==> src/rtl/mem_arbiter_2p_if.sv <==
// Bus bundle between the two requesters, the memory block and mem_arbiter_2p.
// master = requester/memory side, slave = arbiter side.
interface mem_arbiter_2p_if #(
  parameter int WORD_SIZE    = 8,
  parameter int ADDRESS_SIZE = 8
) ();
  logic                    req0;
  logic                    we0;
  logic [ADDRESS_SIZE-1:0] addr0;
  logic [WORD_SIZE-1:0]    wdata0;
  logic                    lock0;
  logic                    gnt0;
  logic                    rvalid0;
  logic [WORD_SIZE-1:0]    rdata0;

  logic                    req1;
  logic                    we1;
  logic [ADDRESS_SIZE-1:0] addr1;
  logic [WORD_SIZE-1:0]    wdata1;
  logic                    lock1;
  logic                    gnt1;
  logic                    rvalid1;
  logic [WORD_SIZE-1:0]    rdata1;

  logic [ADDRESS_SIZE-1:0] mem_addr;
  logic [WORD_SIZE-1:0]    mem_w_data;
  logic                    mem_w_en;
  logic [WORD_SIZE-1:0]    mem_r_data;

  modport master (
    output req0, we0, addr0, wdata0, lock0,
    input  gnt0, rvalid0, rdata0,
    output req1, we1, addr1, wdata1, lock1,
    input  gnt1, rvalid1, rdata1,
    input  mem_addr, mem_w_data, mem_w_en,
    output mem_r_data
  );

  modport slave (
    input  req0, we0, addr0, wdata0, lock0,
    output gnt0, rvalid0, rdata0,
    input  req1, we1, addr1, wdata1, lock1,
    output gnt1, rvalid1, rdata1,
    output mem_addr, mem_w_data, mem_w_en,
    input  mem_r_data
  );
endinterface

==> src/rtl/mem_arbiter_2p.sv <==
// Two-requester arbiter for the single-port data memory: round-robin, one access per
// cycle, bounded bus lock. Define ARB_FIXED_PRIO_EN for fixed priority to requester 0.
module mem_arbiter_2p #(
  parameter int WORD_SIZE    = 8,
  parameter int ADDRESS_SIZE = 8,
  parameter int LOCK_MAX     = 16
) (
  input  logic             clk,
  input  logic             rst,
  mem_arbiter_2p_if.slave  bus
);

  localparam int              CW      = $clog2(LOCK_MAX + 1);
  localparam logic [CW-1:0]   CNT_MAX = CW'(LOCK_MAX);

  typedef enum logic [1:0] {
    OWN_NONE  = 2'd0,
    OWN_LOCK0 = 2'd1,
    OWN_LOCK1 = 2'd2
  } owner_t;

  owner_t                  r_owner;
  logic [CW-1:0]           r_lock_cnt;
  logic                    r_rvalid0;
  logic                    r_rvalid1;
  logic [WORD_SIZE-1:0]    r_rdata0;
  logic [WORD_SIZE-1:0]    r_rdata1;

  logic                    w_gnt0;
  logic                    w_gnt1;
  logic                    w_cnt_full;
  logic                    w_tie_to1;
  logic [ADDRESS_SIZE-1:0] w_mem_addr;
  logic [WORD_SIZE-1:0]    w_mem_w_data;
  logic                    w_mem_w_en;

  assign w_cnt_full = (r_lock_cnt == CNT_MAX);

`ifdef ARB_FIXED_PRIO_EN
  // One-shot priority token for requester 1 after a forced release of LOCK0.
  logic r_prio1;

  assign w_tie_to1 = r_prio1;

  always_ff @(posedge clk or posedge rst) begin
    if (rst) begin
      r_prio1 <= 1'b0;
    end else if (w_gnt1) begin
      r_prio1 <= 1'b0;
    end else if (r_owner == OWN_LOCK0 && w_cnt_full) begin
      r_prio1 <= 1'b1;
    end
  end
`else
  logic r_last;

  assign w_tie_to1 = ~r_last;

  always_ff @(posedge clk or posedge rst) begin
    if (rst) begin
      r_last <= 1'b1;
    end else if (w_gnt0) begin
      r_last <= 1'b0;
    end else if (w_gnt1) begin
      r_last <= 1'b1;
    end else if (r_owner == OWN_LOCK0 && w_cnt_full) begin
      r_last <= 1'b0;
    end else if (r_owner == OWN_LOCK1 && w_cnt_full) begin
      r_last <= 1'b1;
    end
  end
`endif

  always_comb begin
    w_gnt0 = 1'b0;
    w_gnt1 = 1'b0;
    case (r_owner)
      OWN_NONE: begin
        if (bus.req0 && bus.req1) begin
          w_gnt1 = w_tie_to1;
          w_gnt0 = ~w_tie_to1;
        end else begin
          w_gnt0 = bus.req0;
          w_gnt1 = bus.req1;
        end
      end
      OWN_LOCK0: w_gnt0 = bus.req0 & ~w_cnt_full;
      OWN_LOCK1: w_gnt1 = bus.req1 & ~w_cnt_full;
      default: ;
    endcase
    if (rst) begin
      w_gnt0 = 1'b0;
      w_gnt1 = 1'b0;
    end
  end

  always_comb begin
    w_mem_addr   = '0;
    w_mem_w_data = '0;
    w_mem_w_en   = 1'b0;
    if (w_gnt0) begin
      w_mem_addr   = bus.addr0;
      w_mem_w_data = bus.wdata0;
      w_mem_w_en   = bus.we0;
    end else if (w_gnt1) begin
      w_mem_addr   = bus.addr1;
      w_mem_w_data = bus.wdata1;
      w_mem_w_en   = bus.we1;
    end
  end

  // Locked idle cycles count toward the limit as well, so the counter is the plain
  // tenure length; it stops at CNT_MAX because that cycle always releases.
  always_ff @(posedge clk or posedge rst) begin
    if (rst) begin
      r_owner    <= OWN_NONE;
      r_lock_cnt <= '0;
      r_rvalid0  <= 1'b0;
      r_rvalid1  <= 1'b0;
      r_rdata0   <= '0;
      r_rdata1   <= '0;
    end else begin
      r_rvalid0 <= w_gnt0 & ~bus.we0;
      r_rvalid1 <= w_gnt1 & ~bus.we1;
      if (w_gnt0 && !bus.we0) r_rdata0 <= bus.mem_r_data;
      if (w_gnt1 && !bus.we1) r_rdata1 <= bus.mem_r_data;

      case (r_owner)
        OWN_NONE: begin
          if (w_gnt0 && bus.lock0) begin
            r_owner    <= OWN_LOCK0;
            r_lock_cnt <= CW'(1);
          end else if (w_gnt1 && bus.lock1) begin
            r_owner    <= OWN_LOCK1;
            r_lock_cnt <= CW'(1);
          end
        end
        OWN_LOCK0: begin
          if (!w_cnt_full && bus.lock0) begin
            r_lock_cnt <= r_lock_cnt + CW'(1);
          end else begin
            r_owner    <= OWN_NONE;
            r_lock_cnt <= '0;
          end
        end
        OWN_LOCK1: begin
          if (!w_cnt_full && bus.lock1) begin
            r_lock_cnt <= r_lock_cnt + CW'(1);
          end else begin
            r_owner    <= OWN_NONE;
            r_lock_cnt <= '0;
          end
        end
        default: begin
          r_owner    <= OWN_NONE;
          r_lock_cnt <= '0;
        end
      endcase
    end
  end

  assign bus.gnt0       = w_gnt0;
  assign bus.gnt1       = w_gnt1;
  assign bus.rvalid0    = r_rvalid0;
  assign bus.rvalid1    = r_rvalid1;
  assign bus.rdata0     = r_rdata0;
  assign bus.rdata1     = r_rdata1;
  assign bus.mem_addr   = w_mem_addr;
  assign bus.mem_w_data = w_mem_w_data;
  assign bus.mem_w_en   = w_mem_w_en;

endmodule
==> src/flat_wrapper.sv <==
// flat-port wrapper written by rule: the top's interface ports become plain ports
module mem_arbiter_2p_flat 
#(
  parameter int WORD_SIZE    = 8,
  parameter int ADDRESS_SIZE = 8,
  parameter int LOCK_MAX     = 16
)
  (clk, rst, bus_req0, bus_we0, bus_addr0, bus_wdata0, bus_lock0, bus_gnt0, bus_rvalid0, bus_rdata0, bus_req1, bus_we1, bus_addr1, bus_wdata1, bus_lock1, bus_gnt1, bus_rvalid1, bus_rdata1, bus_mem_addr, bus_mem_w_data, bus_mem_w_en, bus_mem_r_data);
  mem_arbiter_2p_if #(.WORD_SIZE(WORD_SIZE), .ADDRESS_SIZE(ADDRESS_SIZE)) bus_i ();
  input  logic clk;
  input  logic rst;
  input wire logic [$bits(bus_i.req0)-1:0] bus_req0;
  input wire logic [$bits(bus_i.we0)-1:0] bus_we0;
  input wire logic [$bits(bus_i.addr0)-1:0] bus_addr0;
  input wire logic [$bits(bus_i.wdata0)-1:0] bus_wdata0;
  input wire logic [$bits(bus_i.lock0)-1:0] bus_lock0;
  output wire logic [$bits(bus_i.gnt0)-1:0] bus_gnt0;
  output wire logic [$bits(bus_i.rvalid0)-1:0] bus_rvalid0;
  output wire logic [$bits(bus_i.rdata0)-1:0] bus_rdata0;
  input wire logic [$bits(bus_i.req1)-1:0] bus_req1;
  input wire logic [$bits(bus_i.we1)-1:0] bus_we1;
  input wire logic [$bits(bus_i.addr1)-1:0] bus_addr1;
  input wire logic [$bits(bus_i.wdata1)-1:0] bus_wdata1;
  input wire logic [$bits(bus_i.lock1)-1:0] bus_lock1;
  output wire logic [$bits(bus_i.gnt1)-1:0] bus_gnt1;
  output wire logic [$bits(bus_i.rvalid1)-1:0] bus_rvalid1;
  output wire logic [$bits(bus_i.rdata1)-1:0] bus_rdata1;
  output wire logic [$bits(bus_i.mem_addr)-1:0] bus_mem_addr;
  output wire logic [$bits(bus_i.mem_w_data)-1:0] bus_mem_w_data;
  output wire logic [$bits(bus_i.mem_w_en)-1:0] bus_mem_w_en;
  input wire logic [$bits(bus_i.mem_r_data)-1:0] bus_mem_r_data;
  assign bus_i.req0 = bus_req0;
  assign bus_i.we0 = bus_we0;
  assign bus_i.addr0 = bus_addr0;
  assign bus_i.wdata0 = bus_wdata0;
  assign bus_i.lock0 = bus_lock0;
  assign bus_gnt0 = bus_i.gnt0;
  assign bus_rvalid0 = bus_i.rvalid0;
  assign bus_rdata0 = bus_i.rdata0;
  assign bus_i.req1 = bus_req1;
  assign bus_i.we1 = bus_we1;
  assign bus_i.addr1 = bus_addr1;
  assign bus_i.wdata1 = bus_wdata1;
  assign bus_i.lock1 = bus_lock1;
  assign bus_gnt1 = bus_i.gnt1;
  assign bus_rvalid1 = bus_i.rvalid1;
  assign bus_rdata1 = bus_i.rdata1;
  assign bus_mem_addr = bus_i.mem_addr;
  assign bus_mem_w_data = bus_i.mem_w_data;
  assign bus_mem_w_en = bus_i.mem_w_en;
  assign bus_i.mem_r_data = bus_mem_r_data;
  mem_arbiter_2p #(.WORD_SIZE(WORD_SIZE), .ADDRESS_SIZE(ADDRESS_SIZE), .LOCK_MAX(LOCK_MAX)) u_core (.clk(clk), .rst(rst), .bus(bus_i));
endmodule
==> config.mk <==
export PLATFORM = ihp-sg13g2
export DESIGN_NAME = mem_arbiter_2p_flat
export DESIGN_NICKNAME = d
export VERILOG_FILES = /design/src/rtl/mem_arbiter_2p_if.sv /design/src/rtl/mem_arbiter_2p.sv /design/src/flat_wrapper.sv
export SDC_FILE = /design/constraint.sdc
export NUM_CORES = 1
export LEC_CHECK = 0
export BUFFER_PORTS_ARGS = -buffer_cell sg13g2_buf_1
export CAP_MARGIN = 20
export CORE_MARGIN = 24
export CORE_UTILIZATION = 45
export DETAILED_ROUTE_END_ITERATION = 6
export GPL_ROUTABILITY_DRIVEN = 0
export PLACE_DENSITY = 0.9
export SKIP_CTS_REPAIR_TIMING = 1
export SLEW_MARGIN = 20
export SYNTH_ARGS = -nofsm -noshare
export SYNTH_HDL_FRONTEND = slang
export SYNTH_SLANG_ARGS = --single-unit
export TNS_END_PERCENT = 10
==> constraint.sdc <==
create_clock -name clk -period 3.5 [get_ports clk]
set_input_delay 1.05 -clock clk [delete_from_list [all_inputs] [get_ports clk]]
set_output_delay 1.05 -clock clk [all_outputs]
set_load 0.03 [all_outputs]
==> results of run 1 <==
==> metrics by stage <==
| stage | cells | total power [mW] | hold WS (ps) | instance area, sq um |
|---|---|---|---|---|
| finish | 256 | 1.08 | 296 | 3260 |
| global route | 256 | 1.13 | 315 | 3260 |
| CTS | 256 | 1.09 | 299 | 3260 |
| detailed placement | 249 | 0.970 | 284 | 3180 |
| global placement | 249 | 0.961 | 276 | 3180 |
| floorplan | 160 | 0.852 | 290 | 2560 |
==> logic make-up after synthesis <==
group,Yosys count
simple gates,55
buf+inv,32
flops,26
compound gates,31
mux,16
==> report_power, final <==
part	total [mW]	internal [mW]	switching [mW]
logic	0.369	0.131	0.238
registers	0.593	0.551	0.0419
clock network	0.115	0.0545	0.0606
==> layer usage <==
metal,vias to the layer above,global-route usage (%),wire (um)
Metal1,740,-,-
Metal2,592,12.5,2840
Metal3,35,10.6,3380
Metal4,0,0,145
Metal5,-,0,0
==> worst min-delay path: cells and delay by family (launching register included) <==
| family | cells | cell delay (ps) |
|---|---|---|
| AOI/OAI and AO/OA | 1 | 50 |
| DFF | 1 | 180 |
| and+or+nand+nor | 1 | 40 |
==> registers in the layout, summed over array words and instances, names as in the netlist <==
name / flops
u_core.bus.rdata0: 8
u_core.bus.rdata1: 8
u_core.r_lock_cnt: 5
u_core.r_owner: 2
u_core.bus.rvalid0: 1
u_core.bus.rvalid1: 1
u_core.r_last: 1
==> cell usage after synthesis <==
master | instances | area, sq um
sg13g2_dfrbpq_1 | 26 | 1270
sg13g2_inv_1 | 25 | 136
sg13g2_nand2_1 | 23 | 167
sg13g2_o21ai_1 | 22 | 200
sg13g2_mux2_1 | 16 | 290
sg13g2_nand3_1 | 10 | 90.7
sg13g2_a22oi_1 | 6 | 65.1
sg13g2_buf_2 | 4 | 36.3
sg13g2_nand3b_1 | 4 | 50.8
sg13g2_a21oi_1 | 3 | 27.2
sg13g2_nand2b_1 | 3 | 27.2
sg13g2_nor2_1 | 3 | 21.8
sg13g2_or2_1 | 3 | 27.2
sg13g2_nand4_1 | 2 | 21.8
sg13g2_nor2b_1 | 2 | 18.1
sg13g2_nor2b_2 | 2 | 25.4
sg13g2_and2_1 | 1 | 9.07
sg13g2_and3_1 | 1 | 12.7
sg13g2_buf_1 | 1 | 7.26
sg13g2_buf_4 | 1 | 14.5
sg13g2_buf_8 | 1 | 23.6
sg13g2_nor3_2 | 1 | 16.3
==> cell type report <==
type	instances	area, sq um
Timing Repair Buffer	96	697
Sequential cell	26	1270
Inverter	25	136
Clock inverter	2	10.9
Multi-Input combinational cell	102	1070
Fill cell	286	2150
Clock buffer	5	72.6
==> path summary, 6_finish.rpt <==
| path | to | from | cells past startpoint |
|---|---|---|---|
| min in group asynchronous | u_core.r_owner[0] | rst | 2 |
| max in group asynchronous | u_core.bus.rvalid1 | rst | 4 |
| min | u_core.r_owner[0] | u_core.r_owner[0] | 2 |
| max reg2reg | u_core.bus.rdata0[1] | u_core.r_owner[0] | 7 |
| max | bus_mem_addr[2] | rst | 8 |
| min reg2reg | u_core.r_owner[0] | u_core.r_owner[0] | 2 |
==> run summary, run 1 <==
The flow ran to the end, and the final reports show no timing, DRC or antenna violations. The setup check on the worst reg-to-reg path leaves a slack of 1970 ps. The standard-cell row count came out at 19.

The final clock skew came out at 4.53 ps. The maximum level of the CTS H-tree is 2. The number of sinks on the clock net came out at 26. The basic-gate share of the synthesized area counting and, or, nand and nor cells came out at 19.1%. For this run, the number of Yosys warnings is 1. In this run the remaining antenna-violating nets after routing total 0. The cell area after synthesis is 2560 sq um. The critical path goes through buf_1 -> nand2b_1 -> nor2_1 -> and3_1 -> buf_1 -> nand2_1 -> o21ai_1 -> buf_1. The register clock-pin slew on the reported worst setup and hold paths came out at 50 ps.

The number of instances in the synthesized netlist came out at 160. The worst relative slew slack came out at 90.3%. The aggregate global routing overflow came out at 0.

The net count of the finished layout is 304. The clock latency reported for the late side of the worst-skew pair is 190 ps. The worst setup path is launched from an input pin.

The most frequent standard cell in the layout excluding fill and tap cells is sg13g2_buf_1. The number of antenna diodes is 0. The highest ir drop seen on vdd came out at 3.78 mV.

After detailed routing, the number of remaining DRC violations is 0. The wire length of the first global-routing pass is 9700 um. The synthesized netlist devotes 0% of its cell area to XOR and XNOR gates. The number of iterations in the first detailed-routing pass is 4.

The die footprint came out at 15200 sq um. In the layout the commonest cells are sg13g2_buf_1, sg13g2_inv_1, sg13g2_dfrbpq_1. The total power divided by cell area came out at 330 nW/um^2. The complex-gate fraction of the synthesized area came out at 11.4%. In this run, distinct cell masters in the synthesized netlist total 22. The slowest stage of the critical path is the sg13g2_and3_1 cell. For this configuration, the core starts out at a cell density of 47.3%. The die is 123 um wide. At the worst endpoint, the required time is 2450 ps. The maximum fanout count along the critical path came out at 8. The CTS buffer count came out at 5. The number of nets produced by synthesis came out at 208. The I/O pin count came out at 85.

The post-place setup slack came out at 385 ps. The initial antenna violation count is 0. Global routing consumed, over all layers together, 5.75% of the routing resources. The post-layout minimum cycle time is 3120 ps. The number of global-route vias before repair came out at 1418. The average detailed-routed wire length per instance is 24.9 um.

The number of buffers on the longest clock path is 2. In the synthesized netlist, mux cells make up 11.3% of the area. The tap cell count came out at 0.

The critical path class is input pin to primary output. The number of hold violations in the final report is 0. The via count is 1367.

In the final layout, the share of cells above drive strength 1 is 3.13%. The number of buffers and inverters on the critical path is 3. The delay of the slowest cell on the worst path came out at 220 ps.

The utilization after layout came out at 60.2%. The maximum clock frequency came out at 320 MHz. The DRC marker count from the first detailed-route iteration came out at 69. The final period utilization is 89.3%. Across all setup checks in the final design, the least slack found is 375 ps. Setup repair after global routing left no endpoint under its margin. The proportion of synthesized chip area in sequential cells came out at 49.7%. The worst endpoint data arrival time is 2070 ps. Input and output buffers added on the ports amount to 84. The number of setup violations in the final report came out at 0. The classification of the worst-slack hold path is register to register. The library cell appearing most often on the critical path is sg13g2_buf_1. The post-synthesis to final-layout area growth is 27.3%. In this run the standard cell core region covers 5410 sq um. The mean instance size in the synthesized netlist is 16.0 sq um.

The flop and latch count out of synthesis is 26. The maximum number of pins on one net before global-route repair is 9. Once detailed placement completed, the half-perimeter wirelength came to 5580 um. In the final timing run, aggregate negative setup slack is 0 ps. The largest family of logic cells by synthesized area is simple AND/OR/NAND/NOR gates. Dividing the detail-routed via count by the number of cells gives 5.34. The leakage power of the design came out at 152 nW.

The final number of max-transition violations is 0. TritonCTS built the clock tree. The master cell of the clock root buffer is sg13g2_buf_4. The tool flagged a number of max-cap violations equal to 0. In this design, the largest share of critical-path delay is due to simple AND/OR/NAND/NOR gates. The floorplan die height came out at 123 um. For the pin with the worst max-slew slack, the measured transition is 243 ps. The total wire length came out at 6370 um. The nature of the critical path endpoint is a primary output. The number of max-fanout violations in the final report is 0.
Note: power is estimated with default switching activity, not from simulation.
==> inputs of run 2 (changes only) <==
PLACE_DENSITY = 0.79   (was 0.9)
==> run 2 against run 1 <==
  * Clock skew fell by 1.2 ps
  * Final area did not move
  * Highest routed layer unchanged
  * Maximum frequency fell by 1.2%
  * Critical path type unchanged
  * Critical endpoint is now bus_mem_addr[0]
==> run summary, run 2 (synthesized netlist as in run 1, its figures left out) <==
The maximum clock frequency was 316 MHz (was 320 MHz). The average detailed-routed wire length per instance came out at 25.1 um (was 24.9 um). The post-synthesis to final-layout area growth came to 27.3% (unchanged). The startpoint of the worst register-to-register path is u_core.r_owner[0] (unchanged). The starting density of the core is 47.3% (unchanged).

The classification of the worst-slack hold path is register to register (unchanged). The post-route Metal2 wirelength came out at 3080 um (was 2840 um). The placeable core region was 5410 sq um (unchanged). The number of antenna diodes came to 0 (unchanged).

The CTS buffer count came out at 5 (unchanged). Outcome: complete, no violations (unchanged). The residual antenna-violating net count after detailed routing came out at 0 (unchanged).

The most frequent standard cell in the layout excluding fill and tap cells is sg13g2_buf_1 (unchanged). The setup slack on the worst flop-to-flop path is 1860 ps (was 1970 ps). The setup slack of the critical path after layout was 338 ps (was 375 ps). The post-route DRC violation count came out at 0 (unchanged).

The nature of the critical path endpoint is a primary output (unchanged). The start point of the critical path is bus_req0 (was rst). The standard-cell row count was 19 (unchanged). The wire length of the first global-routing pass is 9960 um (was 9700 um). The post-place setup slack is 333 ps (was 385 ps). The I/O pin count came out at 85 (unchanged).

The master cell of the clock root buffer is sg13g2_buf_4 (unchanged). The tap cell count is 0 (unchanged). The number of hold violations in the final report came out at 0 (unchanged).

The slew of the pin with the lowest slew margin is 334 ps (was 243 ps). The placed wire-length estimate came out at 5490 um (was 5580 um). The element type at the critical path start is an input pin (unchanged).

The CTS tree was done (unchanged). The number of max-fanout violations in the final report came out at 0 (unchanged). The overall fraction of global-route tracks in use came out at 5.92% (was 5.75%). The end point of the most critical hold path is u_core.bus.rdata1[4] (was u_core.r_owner[0]). The final clock skew is 3.37 ps (was 4.53 ps).

The endpoint of the lowest-slack register-to-register path was u_core.bus.rdata0[2] (was u_core.bus.rdata0[1]). The critical path class was input pin to primary output (unchanged). The worst relative slew slack came out at 86.7% (was 90.3%). The maximum fanout count along the critical path came to 8 (unchanged). The total wire length was 6420 um (was 6370 um).

The final number of max-transition violations came out at 0 (unchanged). The final period utilization came out at 90.3% (was 89.3%). The die footprint came to 15200 sq um (unchanged). The routed via count divided by cell count is 5.14 (was 5.34). The routed wire length on Metal4 came out at 60 um (was 145 um). The number of iterations in the first detailed-routing pass was 4 (unchanged). The logic depth of the worst register-to-register path was 7 (unchanged).

The DRC marker count from the first detailed-route iteration is 69 (unchanged). The maximum level of the CTS H-tree is 2 (unchanged). Commonest cells after routing, fill and taps aside: sg13g2_buf_1, sg13g2_inv_1, sg13g2_dfrbpq_1 (unchanged). The number of global-route vias before repair is 1411 (was 1418). The initial antenna violation count is 0 (unchanged). The net count of the finished layout came out at 304 (unchanged). Unrepaired setup endpoints after global routing: no (unchanged). The Metal3 routed wirelength was 3280 um (was 3380 um).

The required arrival time at the worst endpoint was 2450 ps (about the same). The via count came out at 1315 (was 1367). The number of cells traversed by the worst hold path came out at 1 (was 2). The leakage power of the design is 148 nW (was 152 nW). The share of layout cells above drive strength 1 was 3.13% (unchanged). The horizontal extent of the die is 123 um (unchanged). The floorplan die height was 123 um (unchanged). The number of sinks on the clock net came out at 26 (unchanged).

The aggregate global routing overflow was 0 (unchanged). The quantity of I/O buffers inserted on ports is 84 (unchanged). The maximum number of pins on one net before global-route repair came to 9 (unchanged). The uppermost layer routed is Metal4 (unchanged). The reported max-cap violation count is 0 (unchanged).

The beginning of the worst hold path is u_core.bus.rdata1[4] (was u_core.r_owner[0]). The final total power is 1.08 mW (about the same). The worst endpoint data arrival time was 2110 ps (was 2070 ps). The highest ir drop seen on vdd came out at 2.49 mV (was 3.78 mV).

The post-layout minimum cycle time is 3160 ps (was 3120 ps). The number of buffers on the longest clock path came out at 2 (unchanged). The final total negative setup slack came out at 0 ps (unchanged).

The number of setup violations in the final report came to 0 (unchanged). The total power divided by cell area is 331 nW/um^2 (was 330 nW/um^2). The clock latency reported for the late side of the worst-skew pair was 190 ps (about the same).

The utilization after layout came out at 60.2% (unchanged). The register clock-pin slew on the reported worst setup and hold paths is 50 ps (about the same).
run 2: how the worst max path moves through the flow:
| stage | endpoint | slack, ps | cells past startpoint |
|---|---|---|---|
| after floorplan | bus_mem_addr[6] | 610 | 5 |
| after global placement | bus_mem_w_data[3] | 380 | 6 |
| after detailed placement | bus_mem_addr[0] | 330 | 6 |
| after CTS | bus_mem_addr[0] | 320 | 6 |
| after global routing | bus_mem_addr[2] | 230 | 6 |
| final | bus_mem_addr[0] | 340 | 6 |
run 2: per-layer routing:
metal   up-vias  global-route usage [%]
Metal1      740                       -
Metal2      555                    13.4
Metal3       20                    10.6
Metal4        0                       0
Metal5        -                       0
run 2: area by class of cell:
cell class              count  area, sq um
fillers                   305         2150
multi-input cells         102         1070
clock inverters             2         10.9
repair buffers             96          697
flip-flops and latches     26         1270
inverters                  25          136
clock buffers               5         72.6
run 2: power by group:
part           switching, mW  internal (mW)  total (mW)
registers             0.0412          0.551       0.592
clock network         0.0621         0.0546       0.117
logic                  0.239          0.131       0.369
run 2: critical path, stage by stage:
cell and delay (ps):
sg13g2_buf_1 60, sg13g2_nor2b_1 150, sg13g2_nand4_1 330, sg13g2_buf_1 220, sg13g2_o21ai_1 120, sg13g2_buf_1 180
run 2: metrics by stage:
step | hold slack, ps | cells | area [sq um]
after global placement | 299 | 249 | 3180
after detailed placement | 306 | 249 | 3180
after floorplan | 290 | 160 | 2560
final | 318 | 256 | 3260
after global routing | 331 | 256 | 3260
after CTS | 321 | 256 | 3260
==> inputs of run 3 (changes only) <==
CELL_PAD_IN_SITES_DETAIL_PLACEMENT = 1   (was not set)
CELL_PAD_IN_SITES_GLOBAL_PLACEMENT = 1   (was not set)
CORE_UTILIZATION = 37   (was 45)
PLACE_DENSITY = not set   (was 0.79)
PLACE_DENSITY_LB_ADDON = 0.1   (was not set)
==> run 3 against run 2 <==
  * Sequential cell count unchanged
  * Clock skew about the same
  * Register-to-register slack improved by 20 ps
  * Worst hold slack got worse by 5.8 ps
  * Critical path type unchanged
  * Largest cell class unchanged
==> run summary, run 3 (synthesized netlist as in run 1, its figures left out) <==
The logic depth of the worst register-to-register path came to 7 (unchanged). The clock latency reported for the late side of the worst-skew pair was 190 ps (about the same). The slew of the pin with the lowest slew margin came out at 333 ps (was 334 ps).

The filler cell count in the final layout is 508 (was 305). The I/O pin count came out at 85 (unchanged). The reported max-cap violation count is 0 (unchanged). The final number of max-transition violations came out at 0 (unchanged).

The endpoint of the lowest-slack register-to-register path was u_core.bus.rdata0[1] (was u_core.bus.rdata0[2]). The element type at the critical path start is an input pin (unchanged). The post-route Metal2 wirelength is 3600 um (was 3080 um).

The net count of the finished layout was 305 (was 304). The area used by multi-input combinational logic came out at 1070 sq um (unchanged). The wire length of the first global-routing pass was 11100 um (was 9960 um). The number of setup violations in the final report is 0 (unchanged).

The final total power came to 1.09 mW (was 1.08 mW). The register clock-pin slew on the reported worst setup and hold paths was 50 ps (about the same). The share of layout cells above drive strength 1 is 3.89% (was 3.13%). The total wire length is 7260 um (was 6420 um). The number of antenna diodes came out at 0 (unchanged). The via count is 1364 (was 1315).

The post-layout minimum cycle time is 3120 ps (was 3160 ps). The worst endpoint data arrival time is 2070 ps (was 2110 ps). The flip-flop and latch area is 1270 sq um (unchanged). The final clock skew came to 3.86 ps (was 3.37 ps). The floorplan die height came out at 131 um (was 123 um). The final period utilization came to 89.3% (was 90.3%). The end point of the most critical hold path was u_core.r_owner[0] (was u_core.bus.rdata1[4]). The required arrival time at the worst endpoint is 2450 ps (about the same). The routed wire length on Metal4 came to 74 um (was 60 um). The non-filler instance count after layout is 257 (was 256).

The number of iterations in the first detailed-routing pass is 4 (unchanged). The overall fraction of global-route tracks in use came out at 5.82% (was 5.92%). The DRC marker count from the first detailed-route iteration is 47 (was 69). The number of sinks on the clock net is 26 (unchanged). The placed wire-length estimate came to 6330 um (was 5490 um). The number of cells traversed by the worst hold path was 2 (was 1). The post-synthesis to final-layout area growth is 27.9% (was 27.3%).

The most frequent standard cell in the layout excluding fill and tap cells is sg13g2_buf_1 (unchanged). The master cell of the clock root buffer is sg13g2_buf_4 (unchanged). The number of buffers on the longest clock path is 2 (unchanged). The residual antenna-violating net count after detailed routing is 0 (unchanged). The post-route DRC violation count was 0 (unchanged). The delay of the slowest cell on the worst path came out at 330 ps (about the same). The average detailed-routed wire length per instance is 28.3 um (was 25.1 um). The maximum clock frequency came out at 320 MHz (was 316 MHz). The maximum fanout count along the critical path came out at 6 (was 8). The maximum level of the CTS H-tree came out at 2 (unchanged). The classification of the worst-slack hold path was register to register (unchanged). The number of max-fanout violations in the final report is 0 (unchanged).

The Metal3 routed wirelength came to 3590 um (was 3280 um). The critical path's slowest cell is sg13g2_nand4_1 (unchanged). The tap cell count came out at 0 (unchanged). The number of global-route vias before repair is 1536 (was 1411).

The worst relative slew slack is 86.7% (about the same). The placeable core region is 6590 sq um (was 5410 sq um). The total power divided by cell area came to 333 nW/um^2 (was 331 nW/um^2). The routed via count divided by cell count is 5.31 (was 5.14). The library cell appearing most often on the critical path is sg13g2_buf_1 (unchanged).

The final total negative setup slack came to 0 ps (unchanged). The maximum number of pins on one net before global-route repair is 9 (unchanged). The horizontal extent of the die is 131 um (was 123 um). The quantity of I/O buffers inserted on ports came to 84 (unchanged). The CTS buffer count came out at 5 (unchanged).

The nature of the critical path endpoint is a primary output (unchanged). The beginning of the worst hold path is u_core.r_owner[0] (was u_core.bus.rdata1[4]). The instance count after placement with tap cells included is 250 (was 249). The CTS tree was done (unchanged). The die footprint came to 17200 sq um (was 15200 sq um).

The critical path class is input pin to primary output (unchanged). Outcome: complete, no violations (unchanged). The setup slack on the worst flop-to-flop path came to 1880 ps (was 1860 ps). The standard-cell row count came out at 21 (was 19).

The leakage power of the design is 191 nW (was 148 nW). The startpoint of the worst register-to-register path is u_core.r_owner[0] (unchanged). Unrepaired setup endpoints after global routing: no (unchanged).

Commonest cells after routing, fill and taps aside: sg13g2_buf_1, sg13g2_inv_1, sg13g2_dfrbpq_1 (unchanged). The highest ir drop seen on vdd came out at 1.92 mV (was 2.49 mV). The starting density of the core was 38.9% (was 47.3%). The number of hold violations in the final report is 0 (unchanged). The initial antenna violation count is 0 (unchanged). The aggregate global routing overflow was 0 (unchanged).

Cell Chain, Critical Path: buf_1 -> nor2b_1 -> nand4_1 -> buf_2 -> o21ai_1 -> buf_1 (was buf_1 -> nor2b_1 -> nand4_1 -> buf_1 -> o21ai_1 -> buf_1).
run 3: changes by cell type in the layout (fill, tap and decap cells not counted), sizes merged:
cell  delta
buf      +1
run 3: cell type report:
class	count	share of cell area, %
clock buffers	5	2.21
clock inverters	2	0.332
inverters	25	4.15
multi-input cells	102	32.7
flip-flops and latches	26	38.9
repair buffers	97	21.8
run 3: per-layer routing:
layer,global-route usage [%],up-vias,part of all wire [%]
Metal4,0.0528,0,1.0
Metal2,13.4,603,50
Metal1,-,746,-
Metal3,10.2,15,49
Metal5,0,-,0
run 3: power by group:
group | switching [mW] | internal, mW | total, mW
Combinational | 0.246 | 0.133 | 0.380
Clock | 0.0629 | 0.0546 | 0.118
Sequential | 0.0434 | 0.551 | 0.594
run 3: stage by stage:
stage / hold WS [ps] / utilization (%) / cell area, sq um / setup WS (ps)
6_report: 312 / 49.7 / 3280 / 376
3_5_place_dp: 299 / 48.4 / 3190 / 375
5_1_grt: 328 / 49.7 / 3280 / 260
3_3_place_gp: 274 / 48.4 / 3190 / 427
4_1_cts: 312 / 49.7 / 3280 / 371
2_1_floorplan: 290 / - / 2560 / 612
run 3: critical path, delay by kind of cell:
| family | cells | cell delay, ps |
|---|---|---|
| compound gates | 1 | 110 |
| simple gates | 2 | 480 |
| buf+inv | 3 | 440 |
run 3: worst max path at each step:
stage                   from                 to  slack, ps  cells past startpoint
CTS                 bus_req0  bus_mem_w_data[3]        370                      6
finish              bus_req0  bus_mem_w_data[4]        380                      6
global route        bus_req0  bus_mem_w_data[6]        260                      6
detailed placement  bus_req0  bus_mem_w_data[3]        370                      6
floorplan           bus_req0    bus_mem_addr[6]        610                      5
global placement         rst  bus_mem_w_data[2]        430                      8
